## config.mk

```make
export PLATFORM = asap7
export DESIGN_NAME = state_col_reader
export DESIGN_NICKNAME = d
export VERILOG_FILES = /design/src/rtl/state_col_reader.sv
export SDC_FILE = /design/constraint.sdc
export NUM_CORES = 1
export LEC_CHECK = 0
export BUFFER_PORTS_ARGS = -buffer_cell BUFx2_ASAP7_75t_R
export CAP_MARGIN = 0
export CORE_UTILIZATION = 55
export CORNER = TC
export DETAILED_ROUTE_END_ITERATION = 16
export PLACE_DENSITY = 0.79
export SETUP_SLACK_MARGIN = 2.0
export SLEW_MARGIN = 15
export SYNTH_ARGS = -nofsm -noshare
export SYNTH_HDL_FRONTEND = slang
export SYNTH_SLANG_ARGS = --single-unit
```

## constraint.sdc

```tcl
# times in ps, capacitances in fF
create_clock -name clk -period 340 [get_ports clk]
set_clock_uncertainty 10 [all_clocks]
set_input_delay 51 -clock clk [delete_from_list [all_inputs] [get_ports clk]]
set_output_delay 51 -clock clk [all_outputs]
set_load 10 [all_outputs]
```

## src/rtl/state_col_reader.sv

```systemverilog
// state_col_reader: captures a 128-bit AES state and issues it one 32-bit column per handshake
//   clk        rising-edge clock
//   reset      asynchronous, active-low reset
//   load       capture request for data_in (honoured only in IDLE)
//   data_in    state to serialize, column 0 = [NCOL*32-1 -: 32]
//   key_word   round-key column XORed onto the output (only with STATE_COL_READER_KEY_XOR_EN)
//   col_ready  downstream accepts the presented column
//   col_valid  col_byte_* and col_idx are valid
//   col_byte_1..col_byte_4  column bytes, MSB-first
//   col_idx    index of the presented column
//   busy       high from capture until the last column is accepted
//   done       one-cycle pulse after the last column is accepted
// Optional feature macro: STATE_COL_READER_KEY_XOR_EN
module state_col_reader #(
    parameter int NCOL = 4,
    parameter int IDXW = 3
) (
    input  logic              clk,
    input  logic              reset,
    input  logic              load,
    input  logic [NCOL*32-1:0] data_in,
`ifdef STATE_COL_READER_KEY_XOR_EN
    input  logic [31:0]       key_word,
`endif
    input  logic              col_ready,
    output logic              col_valid,
    output logic [7:0]        col_byte_1,
    output logic [7:0]        col_byte_2,
    output logic [7:0]        col_byte_3,
    output logic [7:0]        col_byte_4,
    output logic [IDXW-1:0]   col_idx,
    output logic              busy,
    output logic              done
);
    typedef enum logic [1:0] {IDLE, SEND, FIN} state_t;
    state_t state, state_nxt;
    logic [NCOL*32-1:0] shadow;
    logic [31:0] col_word, nxt_word, out_word;
    logic [IDXW-1:0] nxt_idx;
    logic last, xfer;
    assign last = col_idx == IDXW'(NCOL-1);
    assign xfer = state == SEND && col_ready;
    assign nxt_idx = col_idx + IDXW'(1);
    always_ff @(posedge clk or negedge reset)
        if (!reset)
            state <= IDLE;
        else
            state <= state_nxt;
    always_comb
        state_nxt = state == IDLE ? (load ? SEND : IDLE) :
                    state == SEND ? (col_ready && last ? FIN : SEND) : IDLE;
    always_comb begin
        col_valid = state == SEND;
        busy      = state == SEND;
        done      = state == FIN;
    end
    // Column that follows the presented one, preloaded so the output stays registered.
    always_comb begin
        nxt_word = '0;
        for (int i = 0; i < NCOL; i++)
            if (nxt_idx == IDXW'(i))
                nxt_word = shadow[(NCOL-1-i)*32 +: 32];
    end
    // col_word is cleared after the last column so the bytes read zero outside SEND.
    always_ff @(posedge clk or negedge reset)
        if (!reset) begin
            shadow   <= '0;
            col_idx  <= '0;
            col_word <= '0;
        end else if (state == IDLE && load) begin
            shadow   <= data_in;
            col_idx  <= '0;
            col_word <= data_in[NCOL*32-1 -: 32];
        end else if (xfer) begin
            col_idx  <= last ? '0 : nxt_idx;
            col_word <= last ? '0 : nxt_word;
        end
`ifdef STATE_COL_READER_KEY_XOR_EN
    assign out_word = col_valid ? col_word ^ key_word : '0;
`else
    assign out_word = col_word;
`endif
    assign {col_byte_1, col_byte_2, col_byte_3, col_byte_4} = out_word;
endmodule

```

## asap7_excerpts/config.mk

```make
# From asap7/config.mk (excerpt)
# The design's config.mk overrides what is set with ?=.
export DONT_USE_CELLS          = *x1p*_ASAP7* *xp*_ASAP7*
export DONT_USE_CELLS          += SDF* ICG*
export IO_PLACER_H             ?= M4
export IO_PLACER_V             ?= M5
export PLACE_DENSITY ?= 0.60
export MIN_ROUTING_LAYER       ?= M2
export MIN_CLK_ROUTING_LAYER   ?= M4
export MAX_ROUTING_LAYER       ?= M7
```

## asap7_excerpts/tech.lef

```lef
# From asap7/lef/asap7_tech_1x_201209.lef (excerpt)
LAYER M2
  TYPE ROUTING ;
  DIRECTION HORIZONTAL ;
  WIDTH 0.018 ;
  PITCH 0.045 0.036 ;
END M2
LAYER M3
  TYPE ROUTING ;
  DIRECTION VERTICAL ;
  PITCH 0.036 ;
  WIDTH 0.018 ;
END M3
LAYER M4
  TYPE ROUTING ;
  DIRECTION HORIZONTAL ;
  PITCH 0.048 ;
  WIDTH 0.024 ;
END M4
LAYER M5
  TYPE ROUTING ;
  DIRECTION VERTICAL ;
  PITCH 0.048 ;
  WIDTH 0.024 ;
END M5
LAYER M6
  TYPE ROUTING ;
  DIRECTION HORIZONTAL ;
  PITCH 0.064 ;
  WIDTH 0.032 ;
END M6
LAYER M7
  TYPE ROUTING ;
  DIRECTION VERTICAL ;
  PITCH 0.064 ;
  WIDTH 0.032 ;
  TYPE ROUTING ;
  DIRECTION VERTICAL ;
END M7
# From asap7/lef/asap7sc7p5t_28_R_1x_220121a.lef (excerpt)
SITE asap7sc7p5t
  CLASS CORE ;
  SIZE 0.054 BY 0.270 ;
END asap7sc7p5t
```

## asap7_excerpts/setRC.tcl

```tcl
# From asap7/setRC.tcl (excerpt)
# kohm/um and fF/um, for estimates until the routed wires are extracted.
set_layer_rc -layer M2 -resistance 4.62311E-02 -capacitance 1.84542E-01
set_layer_rc -layer M3 -resistance 3.63251E-02 -capacitance 1.53955E-01
set_layer_rc -layer M4 -resistance 2.03083E-02 -capacitance 1.89434E-01
set_layer_rc -layer M5 -resistance 1.93005E-02 -capacitance 1.71593E-01
set_layer_rc -layer M6 -resistance 1.18619E-02 -capacitance 1.76146E-01
set_layer_rc -layer M7 -resistance 1.25311E-02 -capacitance 1.47030E-01
set_wire_rc -signal -resistance 3.23151E-02 -capacitance 1.73323E-01
set_wire_rc -clock -resistance 5.13971E-02 -capacitance 1.44549E-01
```

## asap7_excerpts/cells.lib

```liberty
/* Excerpt of the cell library that the flow read, with its values unchanged. It holds, for a
   selection of cell families, the type with the most total area after synthesis (run 1). Some cells
   of the worst setup path after synthesis (run 1) are included. Some of that path's arcs have their
   delay table, with only the index points near the path's slews and loads. Of an arc's conditions,
   only those that set its delay on the path are kept. The other tables are samples, cut to their
   first index points. All files have the units and conditions of the first. Everything else is left
   out. */
/* asap7/lib/NLDM/asap7sc7p5t_AO_RVT_TT_nldm_211120.lib.gz */
library (asap7sc7p5t_AO_RVT_TT_nldm_211120) {
  delay_model : table_lookup;
  capacitive_load_unit (1,ff);
  leakage_power_unit : "1pW";
  time_unit : "1ps";
  voltage_unit : "1V";
  nom_temperature : 25;
  nom_voltage : 0.7;
  operating_conditions (PVT_0P7V_25C) {
    process : 1;
    temperature : 25;
    voltage : 0.7;
  }
  lu_table_template (delay_template_7x7_x1) {
    variable_1 : input_net_transition;
    variable_2 : total_output_net_capacitance;
  }
  cell (AO21x1_ASAP7_75t_R) {
    area : 0.08748;
    leakage_power () {
      value : 121.333;
    }
    pin (Y) {
      direction : output;
      function : "(A1 * A2) + (B)";
    }
    pin (A1) {
      direction : input;
      capacitance : 0.556025;
      rise_capacitance : 0.556025;
      fall_capacitance : 0.547479;
    }
    pin (A2) {
      direction : input;
      capacitance : 0.57002;
      rise_capacitance : 0.57002;
      fall_capacitance : 0.56961;
    }
    pin (B) {
      direction : input;
      capacitance : 0.570737;
      rise_capacitance : 0.56451;
      fall_capacitance : 0.570737;
    }
  }
  cell (AOI221x1_ASAP7_75t_R) {
    area : 0.20412;
    pin (Y) {
      direction : output;
      function : "(!A1 * !B1 * !C) + (!A1 * !B2 * !C) + (!A2 * !B1 * !C) + (!A2 * !B2 * !C)";
      timing () {
        related_pin : "B2";
        timing_sense : negative_unate;
        timing_type : combinational;
        when : "(A1 * !A2 * B1 * !C)";
        cell_rise (delay_template_7x7_x1) {
          index_1 ("5, 10, 20");
          index_2 ("0.72, 1.44, 2.88");
          values ( \
            "13.506, 17.7106, 26.064", \
            "14.8802, 19.101, 27.4676", \
            "17.4617, 21.7238, 30.0734" \
          );
        }
      }
    }
    pin (A1) {
      direction : input;
      capacitance : 0.882277;
      rise_capacitance : 0.86557;
      fall_capacitance : 0.882277;
    }
    pin (A2) {
      direction : input;
      capacitance : 0.835462;
      rise_capacitance : 0.826787;
      fall_capacitance : 0.835462;
    }
    pin (B1) {
      direction : input;
      capacitance : 0.88196;
      rise_capacitance : 0.869518;
      fall_capacitance : 0.88196;
    }
    pin (B2) {
      direction : input;
      capacitance : 0.841105;
      rise_capacitance : 0.8349;
      fall_capacitance : 0.841105;
    }
    pin (C) {
      direction : input;
      capacitance : 0.869254;
      rise_capacitance : 0.869254;
      fall_capacitance : 0.868518;
    }
  }
}
/* asap7/lib/NLDM/asap7sc7p5t_INVBUF_RVT_TT_nldm_220122.lib.gz */
library (asap7sc7p5t_INVBUF_RVT_TT_nldm_211120) {
  lu_table_template (delay_template_7x7_x1) {
    variable_1 : input_net_transition;
    variable_2 : total_output_net_capacitance;
  }
  cell (BUFx2_ASAP7_75t_R) {
    area : 0.0729;
    pin (Y) {
      direction : output;
      function : "A";
      timing () {
        related_pin : "A";
        timing_sense : positive_unate;
        timing_type : combinational;
        cell_fall (delay_template_7x7_x1) {
          index_1 ("20, 40");
          index_2 ("11.52, 23.04, 46.08");
          values ( \
            "41.7962, 60.6564, 98.2173", \
            "48.4234, 67.1997, 104.667" \
          );
        }
      }
    }
    pin (A) {
      direction : input;
      capacitance : 0.534279;
      rise_capacitance : 0.534279;
      fall_capacitance : 0.53423;
    }
  }
  cell (INVx1_ASAP7_75t_R) {
    area : 0.04374;
    pin (Y) {
      direction : output;
      function : "!A";
      timing () {
        related_pin : "A";
        timing_sense : negative_unate;
        timing_type : combinational;
        cell_fall (delay_template_7x7_x1) {
          index_1 ("10, 20, 40, 80");
          index_2 ("2.88, 5.76, 11.52");
          values ( \
            "14.8368, 24.1492, 42.761", \
            "18.4017, 27.697, 46.399", \
            "24.5832, 35.049, 53.655", \
            "33.1966, 47.1425, 68.0362" \
          );
        }
      }
    }
    pin (A) {
      direction : input;
      capacitance : 0.619928;
      rise_capacitance : 0.619928;
      fall_capacitance : 0.619647;
    }
  }
}
/* asap7/lib/NLDM/asap7sc7p5t_SEQ_RVT_TT_nldm_220123.lib */
library (asap7sc7p5t_SEQ_RVT_TT_nldm_220123) {
  lu_table_template (delay_template_7x7) {
    variable_1 : input_net_transition;
    variable_2 : total_output_net_capacitance;
  }
  power_lut_template (passive_power_template_7x1) {
    variable_1 : input_transition_time;
  }
  cell (DFFASRHQNx1_ASAP7_75t_R) {
    area : 0.37908;
    leakage_power () {
      value : 288.555;
    }
    pin (QN) {
      direction : output;
      function : "IQN";
      timing () {
        related_pin : "CLK";
        timing_sense : non_unate;
        timing_type : rising_edge;
        cell_rise (delay_template_7x7) {
          index_1 ("5, 10");
          index_2 ("1.44, 2.88");
          values ( \
            "56.4726, 65.0016", \
            "58.1956, 66.7304" \
          );
        }
      }
    }
    pin (CLK) {
      direction : input;
      capacitance : 0.462899;
      rise_capacitance : 0.462899;
      fall_capacitance : 0.461096;
      internal_power () {
        when : "(!D * !RESETN * !SETN * !QN)";
        rise_power (passive_power_template_7x1) {
          index_1 ("5, 10, 20");
          values ( \
            "0.267014, 0.264108, 0.259228" \
          );
        }
      }
    }
    pin (D) {
      direction : input;
      capacitance : 0.561679;
      rise_capacitance : 0.561679;
      fall_capacitance : 0.558755;
    }
    pin (RESETN) {
      direction : input;
      capacitance : 0.73979;
      rise_capacitance : 0.73979;
      fall_capacitance : 0.737324;
    }
    pin (SETN) {
      direction : input;
      capacitance : 1.07945;
      rise_capacitance : 1.07724;
      fall_capacitance : 1.07945;
    }
    ff (IQN,IQNN) {
      clear : "!SETN";
      clocked_on : "CLK";
      next_state : "!D";
      preset : "!RESETN";
    }
  }
}
/* asap7/lib/NLDM/asap7sc7p5t_SIMPLE_RVT_TT_nldm_211120.lib.gz */
library (asap7sc7p5t_SIMPLE_RVT_TT_nldm_211120) {
  lu_table_template (delay_template_7x7_x1) {
    variable_1 : input_net_transition;
    variable_2 : total_output_net_capacitance;
  }
  cell (AND3x1_ASAP7_75t_R) {
    area : 0.08748;
    pin (Y) {
      direction : output;
      function : "(A * B * C)";
      timing () {
        related_pin : "B";
        timing_sense : positive_unate;
        timing_type : combinational;
        cell_fall (delay_template_7x7_x1) {
          index_1 ("10, 20");
          index_2 ("0.72, 1.44, 2.88");
          values ( \
            "16.3601, 19.0343, 23.9222", \
            "19.7583, 22.4385, 27.3335" \
          );
        }
      }
    }
    pin (A) {
      direction : input;
      capacitance : 0.589755;
      rise_capacitance : 0.589102;
      fall_capacitance : 0.589755;
    }
    pin (B) {
      direction : input;
      capacitance : 0.553015;
      rise_capacitance : 0.553015;
      fall_capacitance : 0.541101;
    }
    pin (C) {
      direction : input;
      capacitance : 0.55229;
      rise_capacitance : 0.55229;
      fall_capacitance : 0.539277;
    }
  }
  cell (NOR2x1_ASAP7_75t_R) {
    area : 0.08748;
    leakage_power () {
      value : 82.0628;
    }
    pin (Y) {
      direction : output;
      function : "(!A * !B)";
    }
    pin (A) {
      direction : input;
      capacitance : 1.00136;
      rise_capacitance : 0.963743;
      fall_capacitance : 1.00136;
    }
    pin (B) {
      direction : input;
      capacitance : 1.01718;
      rise_capacitance : 1.01718;
      fall_capacitance : 1.01471;
    }
  }
  cell (OR4x1_ASAP7_75t_R) {
    area : 0.10206;
    leakage_power () {
      value : 88.8269;
    }
    pin (Y) {
      direction : output;
      function : "(A) + (B) + (C) + (D)";
      timing () {
        related_pin : "B";
        timing_sense : positive_unate;
        timing_type : combinational;
        cell_fall (delay_template_7x7_x1) {
          index_1 ("40, 80");
          index_2 ("0.72, 1.44");
          values ( \
            "42.1769, 46.2311", \
            "49.3899, 53.6617" \
          );
        }
      }
    }
    pin (A) {
      direction : input;
      capacitance : 0.596175;
      rise_capacitance : 0.596175;
      fall_capacitance : 0.592498;
    }
    pin (B) {
      direction : input;
      capacitance : 0.551855;
      rise_capacitance : 0.541074;
      fall_capacitance : 0.551855;
    }
    pin (C) {
      direction : input;
      capacitance : 0.547777;
      rise_capacitance : 0.537029;
      fall_capacitance : 0.547777;
    }
    pin (D) {
      direction : input;
      capacitance : 0.567232;
      rise_capacitance : 0.554792;
      fall_capacitance : 0.567232;
    }
  }
}
```

# After elaboration in Yosys (flattened, before gate mapping)
# Index checks and enable logic that the tools add are counted.
# W data, S select, Z words.
totals:
  reg_bits: 165
  latchBits: 0
  ramBits: 0
  mem_bits_ro: 0
  in_bits: 132
  out_inout_bits: 38
  wordCells: 31
  n_memories: 0
op_classes:
  addsub: 1
  multipliers: 0
  div: 0
  order_cmp: 0
  eq_ne: 6
  n_shift: 0
  n_mux: 14
  bitwise: 0
  reduce_logical: 6
op_table:
  columns: ["cell", "n"]
  rows:
  - ["$mux W32", 7]
  - ["$eq A3 B2 Y1 const B", 3]
  - ["$mux W3", 3]
  - ["$mux W2", 3]
  - ["$add A3 B1 Y3 const B", 1]
  - ["$eq A3 B1 Y1 const B", 1]
  - ["$logic_and A1 B1 Y1", 3]
  - ["$logic_not A3 Y1", 1]
  - ["$eq A2 B1 Y1 const B", 1]
  - ["$eq A2 B2 Y1 const B", 1]
  - ["$logic_not A2 Y1", 1]
  - ["$reduce_bool A2 Y1", 1]
  - ["$mux W1", 1]

# Longest topological paths before layout
# Gate-level depths: netlist (run 1).
logic_depth:
  ltp_word: 9
  mapped_depth: 7
  ltp_nobuf: 4

# Least setup slack after synthesis (run 1)
# OpenSTA, ideal clock, no wires.
synth_timing:
  path_kind: "reg2reg"
  from: "reg col_idx[0]"
  to: "reg col_word[23]"
  setup_ps: 28.3
  arrival_ps: 210.7
  required_time_ps: 301.7
  slack_ps: 91.0
  stages_incl_launch_ff: 6
  n_path_buf: 1
  synth_period_minus_slack_ps: 249.0
  cell_sequence: "DFFASRHQNx1 > INVx1 > BUFx2 > OR4x1 > AND3x1 > AOI221x1"
synth_between:
  elab_chain_len: 9
  word_cells_on_any_way: 13
  classes_between: "1 x add/sub; 4 x eq/ne; 7 x mux; 1 x reduce/logical"
synth_rtl:
  columns: ["item", "line_no", "text"]
  rows:
  - ["start, declared", "31", "output logic [IDXW-1:0] col_idx,"]
  - ["start signal, assigned", "75", "col_idx <= last ? '0 : nxt_idx;"]
  - ["$add A3 B1 Y3", "43", "assign nxt_idx = col_idx + IDXW'(1);"]
  - ["$logic_not A3 Y1", "61", "if (nxt_idx == IDXW'(i))"]
  - ["$mux W32 (4 in a row)", "61", null]
  - ["$mux W32 *", "76", "col_word <= last ? '0 : nxt_word;"]
  - ["$mux W32 *", "74", "end else if (xfer) begin"]
  - ["$mux W32 *", "70", "end else if (state == IDLE && load) begin"]
  - ["end signal, assigned", "73", "col_word <= data_in[NCOL*32-1 -: 32];"]
  - ["end signal, assigned", "76", null]
  - ["end, declared", "38", "logic [31:0] col_word, nxt_word, out_word;"]
# Mark *: on every way between the ends. The rest lies on a longest branch, timed or not. The select of a mux whose other input is x is not followed.
# A chain may end at the register's enable or synchronous reset.

# Final worst setup path (run 1)
layout_timing:
  from: "reg state[1]"
  to: "reg shadow[53]"
layout_between:
  elab_chain_len: 2
layout_rtl:
  columns: ["item", "line_no", "text"]
  rows:
  - ["start, declared", "36", "state_t state, state_nxt;"]
  - ["start signal, assigned", "48", "state <= state_nxt;"]
  - ["$logic_not A2 Y1", "70", null]
  - ["$logic_and A1 B1 Y1", "70", null]
  - ["end signal, assigned", "71", "shadow <= data_in;"]
  - ["end, declared", "37", "logic [NCOL*32-1:0] shadow;"]
# No other way between the ends.

# Use of the excerpt's cells after synthesis (run 1)
synth_cells_by_type:
  columns: ["cell_type", "n", "area_um2"]
  rows:
  - ["DFFASRHQNx1", 165, 62.548]
  - ["NOR2x1", 129, 11.285]
  - ["AO21x1", 99, 8.661]
  - ["OR4x1", 65, 6.634]
  - ["AOI221x1", 32, 6.532]
  - ["AND3x1", 34, 2.974]
  - ["BUFx2", 29, 2.114]
  - ["INVx1", 35, 1.531]
  - ["types not in the excerpt (20)", 119, 15.484]
  - ["all cells", 707, 117.763]

# Slew, load and delay along the worst setup path after synthesis (run 1)
# OpenSTA, ideal clock, no wires.
synth_launch:
  path_kind: "reg2reg"
  launch_clock_arrival_ps: 0.0
synth_arcs:
  columns: ["cell_type", "pins", "edges", "input_transition_ps", "load_fF", "cell_delay_ps", "t_out_ps"]
  rows:
  - ["DFFASRHQNx1", "CLK->QN", "rise->rise", 0.0, 1.79, 56.8, 56.8]
  - ["INVx1", "A->Y", "rise->fall", 29.5, 4.36, 26.4, 83.2]
  - ["BUFx2", "A->Y", "fall->fall", 34.2, 14.95, 52.1, 135.3]
  - ["OR4x1", "B->Y", "fall->fall", 54.1, 0.54, 43.7, 179.0]
  - ["AND3x1", "B->Y", "fall->fall", 13.5, 0.84, 18.0, 197.0]
  - ["AOI221x1", "B2->Y", "fall->rise", 9.1, 0.56, 13.7, 210.7]
synth_path_end:
  arrival_ps: 210.7
  required_time_ps: 301.7
  slack_ps: 91.0

==> reports/metrics.csv, run 1 <==
stage,metric,value,unit
critical_path,crit_arrival,396,ps
global_route,grt_busiest_layer,M2,
critical_path,crit_start,state[1]$_DFF_PN0_,
die,die-height,16.6,um
die,die_w,16.6,um
sta,whs,2.24,ps
logic_synthesis,synth_top_cell_area_share,53.1,%
logic_synthesis,synthFlopType,DFFASRHQNx1,
die,die_area,277,sq um
min_path,hp-start,data_in[112],
die,core-area,209,sq um
logic_synthesis,netlist_area,118,sq um
logic_synthesis,synthArstFlopShare,100,%
final_layout,final_layout_size_suffix_gt1_share,42.3,%
critical_path,path_max_fanout,64,
global_route,use_m3,25.6,%
critical_path,reg2reg_slack,-1,ps
placed_design,gp_congestion,0.560,
cts,numCtsBuffers,17,
global_route,grt_use_m4,3.31,%
power_and_ir_drop,leakage,108,nW
global_route,grt_use_total,12.4,%
route,vias,9634,
global_route,gr-usage-m2,27.8,%
final_layout,antenna_cells,0,
power_and_ir_drop,powerDensity,19700,nW/um^2
final_layout,utilization,77.8,%
sta,period_share,100,%
cts,clk_latency,86,ps
critical_path,end_kind,flip-flop,
sta,rsz0062_at_grt,false,
die,row_count,53,
die,pin_count,170,
sta,setup_viol,2,
logic_synthesis,yosysWarnings,1,
cts,clkSinkCount,165,
global_route,overflow,0,
die,start_util,56.4,%
critical_path,crit_type,reg2reg,
sta,slew_headroom,29.9,%
sta,setup_slack,-1.01,ps
logic_synthesis,synthTopCellsByArea,"DFFASRHQNx1 (53%), NOR2x1 (9.6%), AO21x1 (7.4%), OR4x1 (5.6%), AOI221x1 (5.5%)",
global_route,grt_max_degree,142,
sta,clock.fmax,2930,MHz
critical_path,cp.required,395,ps
sta,hold_viol_final,0,
global_route,grt_pass1_wl,4.44,mm
sta,worstMarginPinSlew,224,ps
outcome,violations,negative setup slack,
cts,path_clk_slew,17,ps
route,drt_iter0_drc,235,
logic_synthesis,yosys.cell_types.count,28,
placed_design,dpl.hpwl,1.72,mm
cts,cts_max_path_buffers,2,
critical_path,reg2reg_from,state[1]$_DFF_PN0_,
job,cap_violations,0,
route,firstDrtPassIters,4,
power_and_ir_drop,worst_ir_drop_vdd,0.00671,V
sta,period_needed,341,ps
cts,cts_root_buf,BUFx4,
placed_design,io_buffers,169,
global_route,grt_pass1_vias,9002,
sta,drv_slew,0,
route,routed_wl,2.95,mm
logic_synthesis,synth-seq-cells,165,
cts,cts_tree,built,
route,routedWlPerCell,2.10,um
route,ant_nets,0,
final_layout,syn_to_final_growth,37.9,%
final_layout,nets,1413,
min_path,min_path_type,in2reg,
outcome,outcome,"finished, violations left",
critical_path,cp-start-kind,flip-flop,
logic_synthesis,ys_seq_area_share,53.1,%
route,avgViaCountPerCell,6.88,
route,route.detailed.drc,0,
cts,htreeDepth,4,
logic_synthesis,syn_avg_cell_area,0.167,sq um
logic_synthesis,netlist.top_cell.by_area,DFFASRHQNx1,
logic_synthesis,synthCells,707,
==> cell usage after synthesis, drive strengths merged, types with 2 or more instances <==
master	count
AND3	34
AND4	2
NAND2	3
OR4	65
BUF	66
NOR2	129
AOI21	32
DFFASRHQN	165
INV	37
OA22	30
OA211	2
AOI221	32
OR3	2
AND2	4
AO21	99
==> kinds of logic after synthesis <==
| logic type | synth area share [%] |
|---|---|
| and+or+nand+nor | 19.0 |
| AOI/OAI and AO/OA | 20.1 |
| DFF | 53.1 |
| buffers and inverters | 7.64 |
| xor gates and xnor gates | 0.136 |
| other | 0.0371 |
==> per-stage QoR <==
step                      power [mW]  instance area (sq um)  TNS (ps)  worst slack, ps  cells
final                           3.20                    162     -1.76            -1.01   1400
after detailed placement        2.58                    136         0             46.1   1101
after floorplan                 2.39                    125         0             91.0    871
after global routing            3.28                    162         0             5.75   1400
after CTS                       3.12                    158         0             3.26   1365
after global placement          2.56                    136         0             45.9   1101
==> sequential cells by signal (all words and copies together), names as in the netlist <==
name,flops
shadow,128
col_word,32
col_idx,3
state,2
==> power by group <==
part,leakage (nW),switching (mW),total [mW],internal (mW)
Combinational,71.8,0.839,1.48,0.638
Sequential,29.1,0.238,1.23,0.990
Clock,7.17,0.250,0.493,0.243
Total,108,1.33,3.20,1.87
==> area by class of cell <==
type                       instances  area, sq um
timing repair inverter             1       0.0583
clock inverter                    14         1.88
timing repair buffer             456         35.3
tie                              165         7.22
clock buffer                      18         3.57
sequential                       165         62.5
multi-input combinational        438         47.0
fill                             879         46.2
inverter                          37         1.71
tap                              106         3.09
==> worst max-delay path: stages, from the launching register on <==
cell and delay [ps]:
DFFASRHQNx1 81, AND3x4 45, BUFx24 28, BUFx24 31, NOR2x1 29, AO21x1 23
==> cells in the final DEF (no fill, tap or decap) <==
cell type,n
AND2x2,4
NOR2x1,116
OR3x1,1
DFFASRHQNx1,165
NAND3x2,1
BUFx10,19
AND3x1,33
OA22x2,30
AOI221x1,32
INVx1,34
TIEHIx1,165
CKINVDCx5p33,1
AND4x1,2
OA33x2,1
BUFx24,2
INVx2,3
OA211x2,2
AO21x1,99
CKINVDCx6p67,1
XNOR2x2,1
BUFx2,423
BUFx6f,6
NOR2x2,13
INVx4,3
AND3x4,1
OR4x1,65
INVx6,4
INVx3,1
INVx5,5
NAND2x1,2
OR2x2,1
BUFx3,19
BUFx16f,1
BUFx4,4
NAND2x2,1
AOI21x1,32
OR3x2,1
==> repair_timing <==
action,in CTS,in global routing
hold buffers,228,29
endpoints found under the setup margin,3,47
gates resized for setup,5,20
gates cloned,1,2
pin swaps,0,5
setup buffers,3,3
endpoints found under the hold margin,268,109
==> final timing paths <==
kind / to / cells past startpoint
min in group asynchronous: shadow[92]$_DFFE_PN0P_ / 4
max in group asynchronous: shadow[106]$_DFFE_PN0P_ / 4
hold reg to reg: shadow[118]$_DFFE_PN0P_ / 1
setup reg to reg: shadow[53]$_DFFE_PN0P_ / 5
setup / recovery: shadow[53]$_DFFE_PN0P_ / 5
hold / removal: shadow[112]$_DFFE_PN0P_ / 4
==> layer usage <==
layer | wire [um] | vias up | share of wire [%]
M7 | 0 | - | 0
M6 | 0 | 0 | 0
M5 | 136 | 0 | 4.6
M4 | 351 | 133 | 12
M3 | 1510 | 850 | 51
M2 | 946 | 5175 | 32
M1 | - | 3476 | -
Note: power is estimated with default switching activity, not from simulation.
==> run 2, diff against run 1 <==
CORE_UTILIZATION = 50   (was 55)
CTS_CLUSTER_SIZE = 24   (was default)
PLACE_DENSITY = 0.73   (was 0.79)
REMOVE_ABC_BUFFERS = 1   (was default)
==> run 2 against run 1 <==
Against the previous run:
- the flow now finishes without violations
- final cell count grew 0.14%
- global-route usage down 1.0 points
- sequential power about the same
- power is 2.4% lower
- sequential cell count stayed put
- count of clock-buffer cells in the layout up 3
- maximum frequency grew 4.1%
- routed wire length down 4.3%
- critical path type unchanged
- largest power group unchanged
==> reports/metrics.csv, run 2 (same netlist as run 1, synthesis figures left out) <==
stage,metric,value,unit,change
sta,rsz0062_at_grt,false,,
final_layout,top_regs,"shadow: 128 flops, col_word: 32 flops, col_idx: 3 flops",,
critical_path,max_stage_delay,87,ps,+6 ps
sta,slew_headroom,30.9,%,+0.99 points
route,ant_nets,0,,unchanged
power_and_ir_drop,worst_ir_drop_vdd,0.00743,V,+11%
die,pin_count,170,,unchanged
critical_path,crit_arrival,393,ps,-3 ps
final_layout,layout_common_cells,"BUFx2 (429), DFFASRHQNx1 (165), TIEHIx1 (165)",,
global_route,overflow,0,,unchanged
placed_design,dpl.hpwl,1.72,mm,-0.24%
min_path,hold_depth,4,,unchanged
placed_design,placed_cells,1108,,+0.64%
cts,path_clk_slew,20,ps,+3 ps
sta,drv_slew,0,,unchanged
min_path,min_path_type,in2reg,,
die,die_area,301,sq um,+8.8%
critical_path,cp-start-kind,flip-flop,,
final_layout,nets,1410,,-0.21%
placed_design,io_buffers,169,,unchanged
critical_path,cp.required,405,ps,+10 ps
route,vias,9414,,-2.3%
job,cap_violations,0,,unchanged
global_route,grt_max_degree,115,,-19%
die,core-area,231,sq um,+11%
sta,clock.fmax,3050,MHz,+4.1%
sta,period_share,96.4,%,-3.9 points
power_and_ir_drop,finalPower,3.12,mW,-2.4%
power_and_ir_drop,powerDensity,19500,nW/um^2,-1.2%
final_layout,utilization,69.4,%,-8.4 points
sta,whs,7.22,ps,+4.98 ps
placed_design,gp_congestion,0.562,,+0.43%
die,row_count,56,,+5.7%
route,routed_wl,2.82,mm,-4.3%
power_and_ir_drop,leakage,105,nW,-3.0%
cts,clk_latency,86,ps,about the same
sta,hold_viol_final,0,,unchanged
final_layout,mostFrequentLayoutCell,BUFx2,,
critical_path,crit_type,reg2reg,,
critical_path,crit_path_top_delay_cell,DFFASRHQNx1,,
final_layout,stdcell_count,1402,,+0.14%
critical_path,crit_family,flip-flops,,
final_layout,antenna_cells,0,,unchanged
cts,cts_tree,built,,
sta,period_needed,328,ps,-13.3 ps
critical_path,path_buf_inv,1,,-1
cts,cts_root_buf,BUFx4,,
route,routedWlPerCell,2.01,um,-4.4%
final_layout,largest_reg_flops,128,,unchanged
route,firstDrtPassIters,4,,unchanged
global_route,grt_pass1_vias,9043,,+0.46%
outcome,outcome,completed,,
final_layout,final_layout_size_suffix_gt1_share,41.1,%,-1.3 points
critical_path,end_kind,flip-flop,,
die,start_util,51.0,%,-5.5 points
route,avgViaCountPerCell,6.71,,-2.4%
final_layout,syn_to_final_growth,36.2,%,
cts,cts_max_path_buffers,2,,unchanged
cts,numCtsBuffers,17,,unchanged
global_route,grt_pass1_wl,4.41,mm,-0.72%
die,die-height,17.3,um,+4.3%
critical_path,ff2ff_path_depth,4,,-1
route,route.detailed.drc,0,,unchanged
critical_path,worst-path-stages,4,,-1
die,die_w,17.3,um,+4.3%
sta,setup_viol,0,,-2
route,drt_iter0_drc,239,,+1.7%
final_layout,top_register,shadow,,
critical_path,crit_chain,"AND3x1, BUFx24, NOR2x1, AO21x1",,
global_route,grt_use_total,11.3,%,-1.0 points
sta,worstMarginPinSlew,221,ps,-3.16 ps
critical_path,path_max_fanout,114,,+78%
cts,htreeDepth,4,,unchanged
cts,clkSinkCount,165,,unchanged
run 2: cell count changes in the layout (fill, tap and decap cells not counted), moves of 2 or more:
cell / delta
NOR2x2: -13
INVx5: -2
BUFx3: -4
INVx6: -4
INVx3: +3
NOR2x1: +13
BUFx2: +6
BUFx4: -2
run 2: cell type report:
type	instances	area (sq um)
clock buffer	21	3.92
clock inverter	10	1.08
fill	1140	70.7
inverter	37	1.71
multi-input combinational	438	46.2
sequential	165	62.5
tap	112	3.27
tie	165	7.22
timing repair buffer	453	34.4
timing repair inverter	1	0.0583
run 2: worst reg2reg max path: stages (launching register included):
cell         delay, ps
DFFASRHQNx1         87
AND3x1              51
BUFx24              42
NOR2x1              99
AO21x1              29
run 2: where the power goes:
part           switching [mW]  internal, mW
clock network           0.229         0.250
logic                   0.816         0.608
registers               0.226         0.990
run 2: worst paths after layout:
| path | start | endpoint | slack (ps) |
|---|---|---|---|
| max | state[1]$_DFF_PN0_ | shadow[17]$_DFFE_PN0P_ | 12 |
| min | data_in[46] | shadow[46]$_DFFE_PN0P_ | 7 |
| max reg2reg | state[1]$_DFF_PN0_ | shadow[17]$_DFFE_PN0P_ | 12 |
| min reg2reg | shadow[101]$_DFFE_PN0P_ | shadow[101]$_DFFE_PN0P_ | 48 |
| max in group asynchronous | reset | col_word[30]$_DFFE_PN0P_ | 220 |
| min in group asynchronous | reset | shadow[76]$_DFFE_PN0P_ | 12 |
run 2: through the flow:
step	setup WS (ps)	instance area, sq um	TNS, ps
after floorplan	-528	118	-62091
after global placement	45.3	136	0
after detailed placement	41.6	136	0
after CTS	4.67	158	0
after global routing	6.47	160	0
final	12.3	160	0
run 2: what timing repair did:
action / in CTS / in global routing
setup buffers: 1 / 1
endpoints found under the setup margin: 2 / 2
hold buffers: 229 / 31
gates resized for setup: 3 / 0
gates cloned: 0 / 1
endpoints found under the hold margin: 200 / 31
run 2: per-layer routing:
metal	routed length, um	up-vias	global-route usage [%]	part of all wire (%)
M5	89	0	2.91	3.2
M6	0	0	0	0
M1	-	3469	-	-
M3	1430	686	23.4	51
M4	308	115	3.05	11
M2	991	5144	26.3	35
M7	0	-	0	0
